`src/rtl/bram_readout_pkg.sv`:
```
// Shared types and constants for the BRAM readout sweep engine.
package bram_readout_pkg;

  typedef enum logic [1:0] {
    IDLE  = 2'd0,
    SWEEP = 2'd1,
    DRAIN = 2'd2
  } state_t;

  localparam int FIFO_DEPTH = 2;
  localparam int CNT_W      = $clog2(FIFO_DEPTH + 1);

  // A new read may be issued only if every word already owed to the FIFO
  // (stored, minus the one leaving this cycle, plus the one in flight) still
  // leaves a free slot for it.
  function automatic logic room_ok(input logic [CNT_W-1:0] occ,
                                   input logic             pop,
                                   input logic             inflight);
    return (int'(occ) - int'(pop) + int'(inflight)) < FIFO_DEPTH;
  endfunction

endpackage

```
`src/rtl/bram_readout_if.sv`:
```
// Ready/valid output stream of the BRAM readout engine.
interface bram_readout_if #(
  parameter int datBit   = 17,
  parameter int addrBit  = 9,
  parameter int totUnits = 31
);
  localparam int unitW = $clog2(totUnits + 1);

  logic [datBit:0]  out_data;
  logic             out_valid;
  logic             out_ready;
  logic [unitW-1:0] out_unit;
  logic [addrBit:0] out_addr;
  logic             out_last;

  modport master (
    output out_data, out_valid, out_unit, out_addr, out_last,
    input  out_ready
  );

  modport slave (
    input  out_data, out_valid, out_unit, out_addr, out_last,
    output out_ready
  );
endinterface

```
`src/rtl/bram_readout_fifo2.sv`:
```
// Two-entry output FIFO; the head entry is held stable until it is popped.
module readout_fifo2
  import bram_readout_pkg::*;
#(
  parameter int W = 8
) (
  input  logic             clk,
  input  logic             rst,
  input  logic             push,
  input  logic [W-1:0]     din,
  input  logic             pop,
  output logic [W-1:0]     dout,
  output logic             valid,
  output logic [CNT_W-1:0] count
);

  logic [W-1:0]     slot0_q;
  logic [W-1:0]     slot1_q;
  logic [CNT_W-1:0] cnt_q;

  // Slot 0 is always the head; slot 1 shifts forward on a pop.
  always_ff @(posedge clk) begin
    if (rst) begin
      cnt_q   <= '0;
      slot0_q <= '0;
      slot1_q <= '0;
    end else begin
      case ({push, pop})
        2'b10: begin
          if (cnt_q == '0) slot0_q <= din;
          else             slot1_q <= din;
          cnt_q <= cnt_q + CNT_W'(1);
        end
        2'b01: begin
          slot0_q <= slot1_q;
          cnt_q   <= cnt_q - CNT_W'(1);
        end
        2'b11: begin
          if (cnt_q == CNT_W'(1)) begin
            slot0_q <= din;
          end else begin
            slot0_q <= slot1_q;
            slot1_q <= din;
          end
        end
        default: ;
      endcase
    end
  end

  assign dout  = slot0_q;
  assign valid = (cnt_q != '0);
  assign count = cnt_q;

endmodule

```
`src/rtl/bram_readout.sv`:
```
// Sweeps every word of a bank array (address-major, unit-minor) and streams
// it out over a ready/valid interface through a 2-entry FIFO.
// Optional feature: define CLEAR_ON_READ_EN to zero each word as it is read.
module bram_readout
  import bram_readout_pkg::*;
#(
  parameter int datBit   = 17,
  parameter int addrBit  = 9,
  parameter int totUnits = 31
) (
  input  logic                         clk,
  input  logic                         RST,
  input  logic                         start,
  output logic [addrBit:0]             ra,
  input  logic [totUnits:0][datBit:0]  rd,
  bram_readout_if.master               ob,
  output logic                         busy,
  output logic                         done,
  output logic [totUnits:0]            we,
  output logic [addrBit:0]             wa,
  output logic [datBit:0]              wd
);

  localparam int unitW = $clog2(totUnits + 1);
  localparam int entW  = 1 + unitW + (addrBit + 1) + (datBit + 1);

  state_t           state_q;
  logic [addrBit:0] addr_p0;
  logic [unitW-1:0] unit_p0;
  logic             vld_p1;
  logic             last_p1;
  logic [addrBit:0] addr_p1;
  logic [unitW-1:0] unit_p1;
  logic             issue;
  logic             last_issue;
  logic             pop;
  logic [CNT_W-1:0] occ;
  logic             fifo_valid;
  logic [entW-1:0]  fifo_din;
  logic [entW-1:0]  fifo_dout;

  assign pop        = fifo_valid & ob.out_ready;
  assign last_issue = (&addr_p0) && (unit_p0 == unitW'(totUnits));

  // Read issue: the start cycle itself issues word 0, then flow-controlled.
  always_comb begin
    issue = 1'b0;
    case (state_q)
      IDLE:    issue = start;
      SWEEP:   issue = room_ok(occ, pop, vld_p1);
      default: issue = 1'b0;
    endcase
  end

  // ---- stage p0: FSM and issue counters (ra is the next read address) ----
  always_ff @(posedge clk) begin
    if (RST) begin
      state_q <= IDLE;
      addr_p0 <= '0;
      unit_p0 <= '0;
    end else begin
      if (issue) begin
        if (unit_p0 == unitW'(totUnits)) begin
          unit_p0 <= '0;
          addr_p0 <= addr_p0 + 1'b1;
        end else begin
          unit_p0 <= unit_p0 + 1'b1;
        end
      end
      case (state_q)
        IDLE:    if (start) state_q <= SWEEP;
        SWEEP:   if (issue && last_issue) state_q <= DRAIN;
        DRAIN:   if (pop && ob.out_last) state_q <= IDLE;
        default: state_q <= IDLE;
      endcase
    end
  end

  // ---- stage p1: read in flight, bank data arrives this cycle ----
  always_ff @(posedge clk) begin
    if (RST) vld_p1 <= 1'b0;
    else     vld_p1 <= issue;
  end

  // Tag of the in-flight read; only meaningful while vld_p1 is high.
  always_ff @(posedge clk) begin
    if (issue) begin
      addr_p1 <= addr_p0;
      unit_p1 <= unit_p0;
      last_p1 <= last_issue;
    end
  end

  assign ra       = addr_p0;
  assign fifo_din = {last_p1, unit_p1, addr_p1, rd[unit_p1]};

  readout_fifo2 #(.W(entW)) u_fifo (
    .clk   (clk),
    .rst   (RST),
    .push  (vld_p1),
    .din   (fifo_din),
    .pop   (pop),
    .dout  (fifo_dout),
    .valid (fifo_valid),
    .count (occ)
  );

  assign {ob.out_last, ob.out_unit, ob.out_addr, ob.out_data} = fifo_dout;
  assign ob.out_valid = fifo_valid;
  assign busy         = (state_q != IDLE);
  assign done         = (state_q == DRAIN) && pop && ob.out_last;

`ifdef CLEAR_ON_READ_EN
  // Write zero back to the word being captured so the bank ends up cleared.
  always_comb begin
    we = '0;
    wa = '0;
    wd = '0;
    if (vld_p1) begin
      we[unit_p1] = 1'b1;
      wa          = addr_p1;
    end
  end
`else
  assign we = '0;
  assign wa = '0;
  assign wd = '0;
`endif

endmodule

```
`src/flat_wrapper.sv`:
```
// flat-port wrapper written by rule: the top's interface ports become plain ports
module bram_readout_flat import bram_readout_pkg::*;
#(
  parameter int datBit   = 17,
  parameter int addrBit  = 9,
  parameter int totUnits = 31
)
  (clk, RST, start, ra, rd, busy, done, we, wa, wd, ob_out_data, ob_out_valid, ob_out_unit, ob_out_addr, ob_out_last, ob_out_ready);
  bram_readout_if #(.datBit(datBit), .addrBit(addrBit), .totUnits(totUnits)) ob_i ();
  input  logic clk;
  input  logic RST;
  input  logic start;
  output logic [addrBit:0] ra;
  input  logic [totUnits:0][datBit:0] rd;
  output logic busy;
  output logic done;
  output logic [totUnits:0] we;
  output logic [addrBit:0] wa;
  output logic [datBit:0] wd;
  output wire logic [$bits(ob_i.out_data)-1:0] ob_out_data;
  output wire logic [$bits(ob_i.out_valid)-1:0] ob_out_valid;
  output wire logic [$bits(ob_i.out_unit)-1:0] ob_out_unit;
  output wire logic [$bits(ob_i.out_addr)-1:0] ob_out_addr;
  output wire logic [$bits(ob_i.out_last)-1:0] ob_out_last;
  input wire logic [$bits(ob_i.out_ready)-1:0] ob_out_ready;
  assign ob_out_data = ob_i.out_data;
  assign ob_out_valid = ob_i.out_valid;
  assign ob_out_unit = ob_i.out_unit;
  assign ob_out_addr = ob_i.out_addr;
  assign ob_out_last = ob_i.out_last;
  assign ob_i.out_ready = ob_out_ready;
  bram_readout #(.datBit(datBit), .addrBit(addrBit), .totUnits(totUnits)) u_core (.clk(clk), .RST(RST), .start(start), .ra(ra), .rd(rd), .ob(ob_i), .busy(busy), .done(done), .we(we), .wa(wa), .wd(wd));
endmodule
```
`config.mk`:
```
export PLATFORM = ihp-sg13g2
export DESIGN_NAME = bram_readout_flat
export DESIGN_NICKNAME = d
export VERILOG_FILES = /design/src/rtl/bram_readout_pkg.sv /design/src/rtl/bram_readout_if.sv /design/src/rtl/bram_readout_fifo2.sv /design/src/rtl/bram_readout.sv /design/src/flat_wrapper.sv
export SDC_FILE = /design/constraint.sdc
export NUM_CORES = 1
export LEC_CHECK = 0
export ABC_AREA = 0
export BUFFER_PORTS_ARGS = -buffer_cell sg13g2_buf_2
export CAP_MARGIN = 30
export CELL_PAD_IN_SITES_DETAIL_PLACEMENT = 1
export CELL_PAD_IN_SITES_GLOBAL_PLACEMENT = 2
export CORE_ASPECT_RATIO = 0.9
export CORE_MARGIN = 22
export CORE_UTILIZATION = 28
export DETAILED_ROUTE_END_ITERATION = 8
export PLACE_DENSITY_LB_ADDON = 0.25
export SLEW_MARGIN = 20
export SYNTH_ARGS = -nofsm -noshare
export SYNTH_HDL_FRONTEND = slang
export SYNTH_SLANG_ARGS = --single-unit
```
`constraint.sdc`:
```
create_clock -name clk -period 3.15 [get_ports clk]
set_clock_uncertainty 0.2 [all_clocks]
set_input_delay 0 -clock clk [delete_from_list [all_inputs] [get_ports clk]]
set_output_delay 0 -clock clk [all_outputs]
set_load 0.01 [all_outputs]
```
==> results.md, run 1 <==
- The flow ran to the end, but the final reports show violations.
- The checks that failed: fanout limit.
- Data arrives at the worst endpoint at 2430 ps.
- In this run the remaining antenna-violating nets after routing total 0.
- The first-pass GRT wire length is 125000 um.
- The finished cells cover 0.0259 mm2.
- STA classifies the critical path startpoint as a flop.
- The overall fraction of global-route tracks in use is 12.5%.
- The fraction of the yosys area taken by sequential cells is 26.8%.
- The core region is 0.0673 mm2.
- The transition time at the pin with the least slew margin is 437 ps.
- The initial antenna violation count is 2.
- The synthesized design contains 104 register bits.
- The clock tree buffer depth is 2.
- Summed over all layers, the global routing overflow is 0.
- The final setup TNS is 0 ps.
- The H-tree generated during clock tree synthesis spans 4 levels.
- IR analysis of the VDD net gives a maximum drop of 3160 uV.
- The die span in y is 291 um.
- Once the clock tree was built, the setup fixing pass inserted 0 buffers.
- The type of the worst setup path is reg -> reg.
- The number of max-fanout violations in the final report is 1.
- The die span in x is 319 um.
- The placed instances occupy a cell area of 0.0250 mm2.
- The number of global-route vias before repair came to 14.4k.
- The number of primary I/O pins is 687.
- TritonCTS built the clock tree.
- The final estimated routing congestion in global placement is 0.656.
- The initial DRC count is 623.
- The post-route worst hold slack is 13.2 ps.
- The net count of the finished layout is 2850.
- Using the TritonRoute via totals, the vias-per-cell ratio works out to 5.78.
- For this run, design rule violations remaining after detail routing come to 0.
- The total number of tap cells is 0.
- Before antenna repair, the detailed router went through 4 iterations.
- STA classifies the critical path endpoint as a flop.
- The number of buffers added by the clock tree synthesis step is 17.
- Clock tree synthesis selected as its root buffer the cell buf_8.
- The min-delay analysis places its worst path in the category in -> reg.
- The total via count in the routed design is 13.2k.
- The die covers 0.0927 mm2.
- The final count of hold timing violations is 0.
- Summing every instance area after synthesis gives 0.0190 mm2.
- In the synthesized netlist the dominant register cell turns out to be dfrbpq_1.
- The total power per unit cell area is 165 mW/mm2.
- The number of max-slew violations in the final report was 0.
- The area growth from synthesis to layout is 36.5%.
- The clock latency at the later pin of the worst-skew pair is 300 ps.
- The layout filler cell count is 5225.
- Across the run, the number of max-cap violations was 0.
- The HPWL after detailed placement is 81800 um.
- The number of warnings printed during yosys synthesis is 1.
- The total of buffers placed on input and output ports is 626.
- After layout, the design draws a total of 4.28 mW.
- The total detailed-routing wirelength is 91700 um.
- The smallest clock period supported by the final layout is computed as 2450 ps.
- The largest fanout on the critical path is 8.
- After synthesis, the mean cell area works out to 13.0 um2.
- The clock edge transition at the registers on the reported setup and hold paths is 30 ps.
- The fraction of the cycle the final worst path needs is 77.8%.
- Synthesis produced 1463 cells.
- Based on the critical path, the design can be clocked at up to 408 MHz.
- After detailed routing, the average wire length per cell comes to 40.3 um.
- Entering global routing, the biggest net connects 17 pins.
- The initialized floorplan defines 65 standard-cell rows.
- In the final layout, the share of cells above drive strength 1 is 29.1%.
- Setup violations remaining at the end of the flow were counted as 0.
- For this configuration, the core starts out at a cell density of 28.2%.
- The number of different library cells in the post-synthesis netlist is 38.
- The clock sink total is 104.
- In this run the tightest slew margin relative to its limit is 82.6%.
- The required time of the worst setup path is 3130 ps.
- Setup repair after global routing left no endpoint under its margin.
- Summed over all cells, the static leakage comes to 2490 nW.
==> timing repair <==
action	4_1_cts	5_1_grt
hold endpoints to repair	28	0
resized for setup	0	0
hold buffers	11	0
==> final timing paths <==
path / start / to / slack [ps] / cells after the start
worst min register to register: u_core.u_fifo.slot1_q[12]$_SDFFE_PP0P_ / u_core.u_fifo.slot1_q[12]$_SDFFE_PP0P_ / 80 / 2
worst max-delay path: u_core.unit_p1[2]$_DFFE_PP_ / u_core.u_fifo.dout[13]$_SDFFE_PP0P_ / 700 / 11
worst max register to register: u_core.unit_p1[2]$_DFFE_PP_ / u_core.u_fifo.dout[13]$_SDFFE_PP0P_ / 700 / 11
worst min-delay path: rd[32] / u_core.u_fifo.slot1_q[14]$_SDFFE_PP0P_ / 10 / 6
==> power by group <==
part           internal [mW]  switching, mW
clock                  0.768          0.398
combinational          0.558          0.644
sequential              1.88         0.0338
total                   3.21           1.08
==> area by class of cell <==
type | count | area, um2 | area share (%)
Multi-Input combinational cell | 1149 | 11600 | 44.6
Timing Repair Buffer | 818 | 7190 | 27.7
Sequential cell | 104 | 5090 | 19.6
Tie cell | 164 | 1190 | 4.59
Clock buffer | 17 | 749 | 2.89
Inverter | 16 | 92.5 | 0.357
Clock inverter | 8 | 43.5 | 0.168
Antenna cell | 2 | 10.9 | 0.0420
==> cells in the final DEF (no fill, tap or decap), drive strengths merged, types with 14 or more instances in the layout <==
master,netlist,layout
buf,192,824
nand2b,258,258
o21ai,182,182
nand2,166,166
nand3,134,134
dfrbpq,104,104
tiehi,1,104
a22oi,88,88
nor2,64,64
mux2,62,62
tielo,1,60
a21oi,38,38
nand4,37,37
nor3,26,26
inv,16,24
or2,18,18
mux4,17,17
xnor2,16,16
nor2b,14,14
==> cells in the mapped netlist (26+ instances only) <==
library cell / instances / area share, %
nand2b_1: 258 / 12
a22oi_1: 88 / 5.0
mux2_1: 61 / 5.8
dfrbpq_1: 104 / 27
nor3_1: 26 / 1.2
nand2_1: 165 / 6.3
a21oi_1: 36 / 1.7
nand4_1: 37 / 2.1
nand3_1: 134 / 6.4
buf_4: 33 / 2.5
buf_8: 27 / 3.4
o21ai_1: 182 / 8.7
nor2_1: 61 / 2.3
buf_1: 86 / 3.3
buf_2: 44 / 2.1
==> cells by family (layout without fill, tap and decap cells) <==
group,count (synthesis),count (layout),synth area share [%]
multiplexers,79,79,9.34
buffers and inverters,208,859,12.2
AND/OR/NAND/NOR,743,743,34.5
XOR/XNOR,16,16,1.22
other,2,166,0.0764
AO/OA/AOI/OAI,311,311,15.8
flip-flops,104,104,26.8
==> metrics by stage <==
step           std cells  setup slack [ps]  utilization [%]
2_1_floorplan       1625              1760                -
3_3_place_gp        2240              1030             37.1
3_5_place_dp        2240              1010             37.1
4_1_cts             2276               674             38.5
5_1_grt             2278               466             38.5
6_report            2278               699             38.5
==> metal layers <==
| layer | vias up | global-route usage (%) | wire length [um] | part of all wire, % |
|---|---|---|---|---|
| Metal5 | - | 0.114 | 49 | 0.053 |
| Metal2 | 6378 | 29.0 | 46500 | 51 |
| Metal1 | 6589 | - | - | - |
| Metal4 | 2 | 0.217 | 1520 | 1.7 |
| Metal3 | 208 | 21.4 | 43600 | 48 |
==> critical path: stages, from the launching register on <==
cell,delay [ps]
dfrbpq_1,240
buf_4,160
buf_1,90
buf_1,180
buf_1,200
buf_1,200
o21ai_1,160
a22oi_1,120
a21oi_1,100
or4_1,200
o21ai_1,90
dlygate4sd3_1,390
==> state kept, by name, summed over array words and instances (netlist names) <==
register               cells
u_core.u_fifo.slot1_q     34
u_core.ra                 10
u_core.unit_p0             5
u_core.addr_p1            10
u_core.state_q             2
u_core.unit_p1             5
u_core.u_fifo.dout        34
u_core.last_p1             1
u_core.vld_p1              1
u_core.u_fifo.count        2
Power figures use the tool's default switching activity.
==> inputs of run 2 (changes only) <==
- ABC_AREA: 0 -> 1
- CORE_UTILIZATION: 28 -> 24
- clock period: 3.15 -> 2.1 ns (I/O delays scaled with it)
==> run 2 against run 1 <==
The run still ends with fanout limit unresolved. Clock power rose by 56%. Final cell count grew 24%. Fmax up 29%. First-iteration DRC count increased by 29%. Non-clock buffer count rose by 74. Via count up 18%. Hold slack better by 93 ps. Combinational power up 93%. Design area is 10% higher. Sequential share of layout area fell by 1.8 points. Critical endpoint is now u_core.u_fifo.dout[2]$_SDFFE_PP0P_. Largest power group unchanged. Highest routed layer unchanged.
==> results.md, run 2 <==
- The run finished, with violations left.
- The final reports fail on fanout limit.
- The share of the synthesized area in compound gates (AO/OA/AOI/OAI) is 11.2% (-4.6 points).
- The number of nets with antenna violations after detailed routing was 0 (unchanged).
- TritonCTS built the clock tree.
- By area the synthesized netlist is led by dfrbpq_1 23%, nand2_1 18%, nand3_1 16%, a21oi_1 6.4%, nand2b_1 6.2%.
- The share of power burned in the clock network was 26.0% (-1.3 points).
- The post-route DRC violation count came to 0 (unchanged).
- The die span in x is 361 um (+13%).
- The initial core utilization is 24.2% (-4.1 points).
- The share of the synthesized netlist area taken by xor and xnor gates came to 0.134% (-1.1 points).
- The total of buffers placed on input and output ports is 626 (unchanged).
- The synthesized area was 0.0217 mm2 (+14%).
- The internal power contribution came to 4.98 mW (+55%).
- The net switching power is 2.07 mW (+92%).
- The pin count of the biggest net entering global routing was 17 (unchanged).
- The total number of tap cells is 0 (unchanged).
- The destination of the worst register-to-register timing path is u_core.u_fifo.dout[2]$_SDFFE_PP0P_.
- The H-tree depth is 4 (unchanged).
- The total detailed-routing wirelength was 103000 um (+13%).
- The clock latency at the later pin of the worst-skew pair is 220 ps (-80 ps).
- The number of warnings printed during yosys synthesis came to 1 (unchanged).
- The largest total area in the synthesized netlist belongs to dfrbpq_1.
- The number of cells on the worst reg-to-reg path was 13 (+2).
- The clock tree buffer depth is 2 (unchanged).
- The worst relative slew slack is 88.4% (+5.8 points).
- The worst setup slack after layout came to 192 ps (-506 ps).
- The number of primary I/O pins is 687 (unchanged).
- The reg2reg setup slack is 190 ps (-510 ps).
- The residual overflow from global routing was 0 (unchanged).
- The number of placement rows is 75 (+15%).
- The multiplexer share of the synthesized area is 0% (-9.3 points).
- The fraction of the yosys area taken by sequential cells is 23.5% (-3.3 points).
- The Metal3 wire length is 47100 um (+7.9%).
- The clock sink total is 104 (unchanged).
- The leakage power was 3650 nW (+46%).
- The overall fraction of global-route tracks in use is 11.0% (-1.5 points).
- The mean area per synthesized cell is 10.9 um2 (-16%).
- The flip-flop and latch count after synthesis is 104 (unchanged).
- The worst setup timing slack at the placement stage is 166 ps (-848 ps).
- The most used flip-flop cell after synthesis is dfrbpq_1.
- The number of max-cap violations was 0 (unchanged).
- The capturing element type of the critical path is a flop.
- The critical path is of the reg -> reg type.
- By area, the combinational part of the netlist is dominated by simple AND/OR/NAND/NOR gates.
- The layout filler cell count came to 7284 (+39%).
- The initial antenna violation count was 0 (-2).
- The final estimated routing congestion in global placement is 0.647 (-1.5%).
- The commonest cells after synthesis are 541 x nand2_1, 373 x nand3_1, 153 x a21oi_1.
- The average wire length per cell after detail routing is 36.4 um (-9.6%).
- The area share of the largest cell type after synthesis came to 23.5% (-3.3 points).
- The number of max-fanout violations in the final report is 1 (unchanged).
- The number of detailed-routing iterations run before antenna repair is 4 (unchanged).
- The fraction of layout instances using a drive strength above 1 is 25.5% (-3.7 points).
- The final count of hold timing violations is 0 (unchanged).
- The total cell area at the placement stage is 0.0278 mm2 (+11%).
- The part of the total power dissipated in combinational logic is 32.9% (+4.8 points).
- The highest ir drop seen on vdd is 3750 uV (+19%).
- The arrival time reported for the critical path endpoint is 1790 ps (-640 ps).
- The routed wire length on Metal4 is 1980 um (+30%).
- The final non-filler cell area is 0.0286 mm2 (+10%).
- Leaving out fill and tap cells, the most frequent cells in the layout are 658 x buf_2, 541 x nand2_1, 373 x nand3_1, 217 x buf_1, 153 x a21oi_1.
- The die span in y is 329 um (+13%).
- The basic-gate share of the synthesized area counting and, or, nand and nor cells came to 48.0% (+13 points).
- The upper clock frequency limit is 524 MHz (+29%).
- The number of global-route vias before repair is 16.7k (+16%).
- Compared with the post-synthesis result, the final layout area differs by 32.0%.
- The shortest period the worst path allows is 1910 ps (-544 ps).
- The final setup TNS came to 0 ps (unchanged).
- The fraction of the cycle the final worst path needs is 90.8% (+13 points).
- The first-pass GRT wire length is 142000 um (+14%).
- The required time of the worst setup path is 1990 ps (-1140 ps).
- The clock edge transition at the registers on the reported setup and hold paths is 30 ps (about the same).
- The fraction of power consumed by sequential logic came to 41.1% (-3.6 points).
- The share of total power consumed by net switching is 29.3% (+4.2 points).
- The total via count in the routed design is 15.5k (+18%).
- The transition time at the pin with the least slew margin is 291 ps (-146 ps).
- Setup repair after global routing left no endpoint under its margin.
- The count of buffers added by post-CTS timing repair for setup came to 0 (unchanged).
- The worst min-delay path startpoint is u_core.u_fifo.slot1_q[2]$_SDFFE_PP0P_.
- The number of cells on the worst hold path is 2 (-4).
- The HPWL after detailed placement is 92000 um (+12%).
- The critical path startpoint category is a flop.
- The cell with the most instances after synthesis is nand2_1.
- The number of antenna diodes is 0 (-2).
- The detail-routed via count per cell is 5.47 (-5.4%).
- The most frequent standard cell in the layout excluding fill and tap cells is buf_2.
- The number of nets in the final layout is 3410 (+20%).
- The initial DRC count was 806 (+29%).
- The total power per unit cell area is 246 mW/mm2 (+49%).
- The tree is rooted in a buf_16.
- The overall die area is 0.119 mm2 (+28%).
- The path with the worst hold slack has its endpoint at u_core.u_fifo.slot1_q[2]$_SDFFE_PP0P_.
- The number of buffers added by the clock tree synthesis step is 17 (unchanged).
- The wire length the detailed router placed on Metal2 is 53600 um (+15%).
- The startpoint of the worst register-to-register path is u_core.unit_p1[2]$_DFFE_PP_.
- The placeable core area is 0.0898 mm2 (+33%).
- The number of different library cells in the post-synthesis netlist is 31 (-18%).
- The largest fanout on the critical path is 8 (unchanged).
- The number of instances in the synthesized netlist is 1981 (+35%).
- The number of setup violations in the final report is 0 (unchanged).
- The number of max-slew violations in the final report is 0 (unchanged).
- The path type of the worst min-delay path is reg -> reg.
## run 2: timing repair
action | CTS | global route
endpoints found under the hold margin | 14 | 0
hold buffers | 3 | 0
resized for setup | 0 | 1
endpoints found under the setup margin | 0 | 2
## run 2: cells by family (layout without fill, tap and decap cells)
kind of cell / after synthesis / in the layout
and+or+nand+nor: 1248 / 1248
buffers and inverters: 357 / 1050
xor gates and xnor gates: 2 / 2
DFF: 104 / 104
other: 2 / 164
AOI/OAI and AO/OA: 268 / 268
## run 2: worst max-delay path by stage
stage                                start                                   to  slack (ps)  cells past startpoint
2_1_floorplan  u_core.unit_p1[2]$_DFFE_PP_  u_core.u_fifo.dout[10]$_SDFFE_PP0P_         760                     13
3_3_place_gp   u_core.unit_p1[1]$_DFFE_PP_   u_core.u_fifo.dout[8]$_SDFFE_PP0P_         160                     11
6_report       u_core.unit_p1[2]$_DFFE_PP_   u_core.u_fifo.dout[2]$_SDFFE_PP0P_         190                     13
5_1_grt        u_core.unit_p1[2]$_DFFE_PP_   u_core.u_fifo.dout[5]$_SDFFE_PP0P_           8                     13
4_1_cts        u_core.unit_p1[1]$_DFFE_PP_   u_core.u_fifo.dout[8]$_SDFFE_PP0P_         150                      9
3_5_place_dp   u_core.unit_p1[1]$_DFFE_PP_   u_core.u_fifo.dout[8]$_SDFFE_PP0P_         170                      9
## run 2: through the flow
step / instances / power (mW) / utilization, % / hold WS, ps
finish: 2836 / 7.05 / 31.9 / 106
global route: 2836 / 7.45 / 31.9 / 80.3
CTS: 2836 / 7.11 / 31.9 / 74.5
detailed placement: 2808 / 5.24 / 30.9 / -20.8
global placement: 2808 / 5.21 / 30.9 / -20.0
floorplan: 2143 / 4.29 / - / -53.8
## run 2: worst max-delay path, cell delays in order, from the launching register on
cell and delay [ps]:
dfrbpq_1 220, buf_8 120, buf_8 80, buf_2 130, buf_1 180, nor2_1 70, nand3b_1 130, nand3_1 70
nand3_1 140, nand2_1 100, nand2_1 140, nand3_1 70, nand2b_1 70, a21oi_1 60
## run 2: layer usage
layer   vias to the layer above  share of wire, %  track usage [%]
Metal4                       10               1.9            0.321
Metal1                     7975                 -                -
Metal3                      228                46             18.1
Metal2                     7309                52             26.3
Metal5                        -              0.46            0.171
## run 2: power by group through the flow
stage,Combinational [mW],Sequential (mW),Clock [mW]
2_1_floorplan,1.38,2.91,0
3_3_place_gp,2.29,2.92,0
3_5_place_dp,2.32,2.92,0
4_1_cts,2.33,2.90,1.88
5_1_grt,2.59,2.91,1.95
6_report,2.32,2.90,1.83
## run 2: cell type report
| cell class | instances | area [um2] | area share (%) |
|---|---|---|---|
| Multi-Input combinational cell | 1518 | 12900 | 44.9 |
| Timing Repair Buffer | 892 | 7900 | 27.6 |
| Sequential cell | 104 | 5100 | 17.8 |
| Tie cell | 164 | 1190 | 4.16 |
| Clock buffer | 17 | 771 | 2.69 |
| Inverter | 133 | 769 | 2.69 |
| Clock inverter | 8 | 43.5 | 0.152 |
==> inputs of run 3 (changes only) <==
- PLACE_DENSITY_LB_ADDON: 0.25 -> 0.1
==> run 3 against run 2 <==
The flow still finishes with violations (fanout limit). Sequential share of layout area fell by 0.076 points. Combinational power barely moved. Clock-buffer cell count did not move. Power rose by 0.33%. Fmax fell by 1.8%. Hold slack got worse by 2.1 ps. Sequential power barely moved. Wire length rose by 3.8%.
==> results.md, run 3 (synthesized netlist as in run 2, its figures left out) <==
- The run finished, with violations left.
- The checks that failed: fanout limit.
- Setup repair after global routing left no endpoint under its margin.
- The total power per unit cell area was 246 mW/mm2 (about the same).
- The routed wire length on Metal4 is 1590 um (-20%).
- The total of buffers placed on input and output ports was 626 (unchanged).
- The number of placement rows is 75 (unchanged).
- The transition time at the pin with the least slew margin is 245 ps (-45.8 ps).
- The average wire length per cell after detail routing is 37.6 um (+3.3%).
- The clock edge transition at the registers on the reported setup and hold paths is 30 ps (about the same).
- The worst hold path terminates at u_core.u_fifo.dout[0]$_SDFFE_PP0P_.
- The number of primary I/O pins is 687 (unchanged).
- The most frequent standard cell in the layout excluding fill and tap cells is buf_2.
- The overall fraction of global-route tracks in use is 11.4% (+0.44 points).
- The total cell area at the placement stage was 0.0279 mm2 (+0.37%).
- The die span in x is 361 um (unchanged).
- The fraction of layout instances using a drive strength above 1 is 25.7% (+0.23 points).
- The number of max-cap violations is 0 (unchanged).
- In this run the critical register-to-register path is captured at u_core.u_fifo.dout[10]$_SDFFE_PP0P_.
- The total via count in the routed design is 15.6k (+0.70%).
- The clock tree buffer depth was 2 (unchanged).
- The shortest period the worst path allows is 1940 ps (+34.7 ps).
- The post-route worst hold slack is 104 ps (-2.08 ps).
- The number of cells on the worst reg-to-reg path came to 13 (unchanged).
- The final non-filler cell area was 0.0288 mm2 (+0.43%).
- The number of nets with antenna violations after detailed routing is 0 (unchanged).
- The upper clock frequency limit was 515 MHz (-1.8%).
- The total power was 7.07 mW (+0.33%).
- The worst min-delay path startpoint is u_core.u_fifo.dout[0]$_SDFFE_PP0P_.
- The fraction of the cycle the final worst path needs was 92.5% (+1.7 points).
- The H-tree depth is 4 (unchanged).
- The worst register-to-register path begins at u_core.unit_p1[2]$_DFFE_PP_.
- The number of max-fanout violations in the final report is 1 (unchanged).
- The share of the core filled with cells in the final layout is 32.0% (+0.14 points).
- The detail-routed via count per cell is 5.49 (+0.24%).
- The leakage power is 3650 nW (+0.13%).
- The final estimated routing congestion in global placement is 0.649 (+0.32%).
- The largest fanout on the critical path was 8 (unchanged).
- The number of max-slew violations in the final report is 0 (unchanged).
- The number of antenna diodes is 0 (unchanged).
- The clock latency at the later pin of the worst-skew pair is 220 ps (about the same).
- The wire length the detailed router placed on Metal2 is 54000 um (+0.71%).
- The initial DRC count came to 763 (-5.3%).
- The first-pass GRT wire length is 147000 um (+3.1%).
- The arrival time reported for the critical path endpoint is 1830 ps (+40 ps).
- The placeable core area was 0.0898 mm2 (unchanged).
- The buffer type at the clock tree root is buf_16.
- The highest ir drop seen on vdd is 4980 uV (+33%).
- The overall die area was 0.119 mm2 (unchanged).
- The number of global-route vias before repair came to 16.9k (+1.2%).
- The number of buffers added by the clock tree synthesis step is 17 (unchanged).
- Compared with the post-synthesis result, the final layout area differs by 32.6%.
- The pin count of the biggest net entering global routing is 17 (unchanged).
- The number of setup violations in the final report is 0 (unchanged).
- The clock sink total is 104 (unchanged).
- The CTS tree is done.
- The path type of the worst min-delay path is reg -> reg.
- The required time of the worst setup path is 1990 ps (about the same).
- The residual overflow from global routing is 0 (unchanged).
- The worst relative slew slack is 90.2% (+1.8 points).
- The HPWL after detailed placement was 95800 um (+4.1%).
- The initial core utilization is 24.2% (unchanged).
- The post-route DRC violation count came to 0 (unchanged).
- The critical path startpoint category is a flop.
- The initial antenna violation count is 0 (unchanged).
- The worst setup slack after layout is 158 ps (-34.7 ps).
- The type of the worst setup path is reg -> reg.
- The final setup TNS is 0 ps (unchanged).
- The number of nets in the final layout is 3423 (+0.38%).
- STA classifies the critical path endpoint as a flop.
- The total number of tap cells is 0 (unchanged).
- The worst setup timing slack at the placement stage is 110 ps (-56.1 ps).
- The number of cells in the finished layout apart from fillers was 2849 (+0.46%).
- The reg2reg setup slack is 160 ps (-30 ps).
- The die span in y came to 329 um (unchanged).
- The library cells used most frequently in the layout, excluding fill and tap cells, are 666 x buf_2, 541 x nand2_1, 373 x nand3_1, 219 x buf_1, 153 x a21oi_1.
- The number of detailed-routing iterations run before antenna repair was 5 (+1).
- The number of cells on the worst hold path is 2 (unchanged).
- The total detailed-routing wirelength is 107000 um (+3.8%).
- The Metal3 wire length is 51500 um (+9.3%).
- The cell count after placement was 2820 (+0.43%).
- The count of buffers added by post-CTS timing repair for setup came to 0 (unchanged).
- The final count of hold timing violations is 0 (unchanged).
==> run 3: layer usage <==
metal / global-route usage (%) / up-vias / part of all wire (%)
Metal5: 0 / - / 0
Metal4: 0.0757 / 0 / 1.5
Metal2: 26.6 / 7445 / 50
Metal3: 19.7 / 190 / 48
Metal1: - / 7995 / -
==> run 3: layout make-up <==
cell class                 count  area, um2
clock inverter                 8       43.5
timing repair buffer         905       8020
multi-input combinational   1518      12900
clock buffer                  17        771
inverter                     133        769
tie                          164       1190
fill                        7259      61100
sequential                   104       5100
==> run 3: how the worst max path moves through the flow <==
| stage | slack [ps] | cells past startpoint | endpoint | start |
|---|---|---|---|---|
| after global placement | 170 | 11 | u_core.u_fifo.dout[9]$_SDFFE_PP0P_ | u_core.unit_p1[1]$_DFFE_PP_ |
| after detailed placement | 110 | 11 | u_core.u_fifo.dout[9]$_SDFFE_PP0P_ | u_core.unit_p1[1]$_DFFE_PP_ |
| after floorplan | 760 | 13 | u_core.u_fifo.dout[10]$_SDFFE_PP0P_ | u_core.unit_p1[2]$_DFFE_PP_ |
| final | 160 | 13 | u_core.u_fifo.dout[10]$_SDFFE_PP0P_ | u_core.unit_p1[2]$_DFFE_PP_ |
| after global routing | 30 | 13 | u_core.u_fifo.dout[9]$_SDFFE_PP0P_ | u_core.unit_p1[2]$_DFFE_PP_ |
| after CTS | 110 | 11 | u_core.u_fifo.dout[9]$_SDFFE_PP0P_ | u_core.unit_p1[1]$_DFFE_PP_ |
==> run 3: critical path, stage by stage (launching register included) <==
cell and delay (ps):
dfrbpq_1 230, buf_4 160, buf_8 100, buf_1 140, buf_1 140, nor2_1 50, nand3b_1 110, nand3_1 50
nand3_1 170, nand2_1 160, nand2_1 120, nand3_1 60, nand2b_1 60, a21oi_1 60
==> run 3: power by group <==
group	switching (mW)	internal (mW)	total [mW]
Clock	0.640	1.18	1.82
Combinational	1.38	0.961	2.34
Sequential	0.0697	2.84	2.91
==> run 3: timing repair <==
action / in CTS / in global routing
endpoints found under the hold margin: 22 / 0
hold buffers: 4 / 0
setup endpoints to repair: 0 / 4
resized for setup: 0 / 2
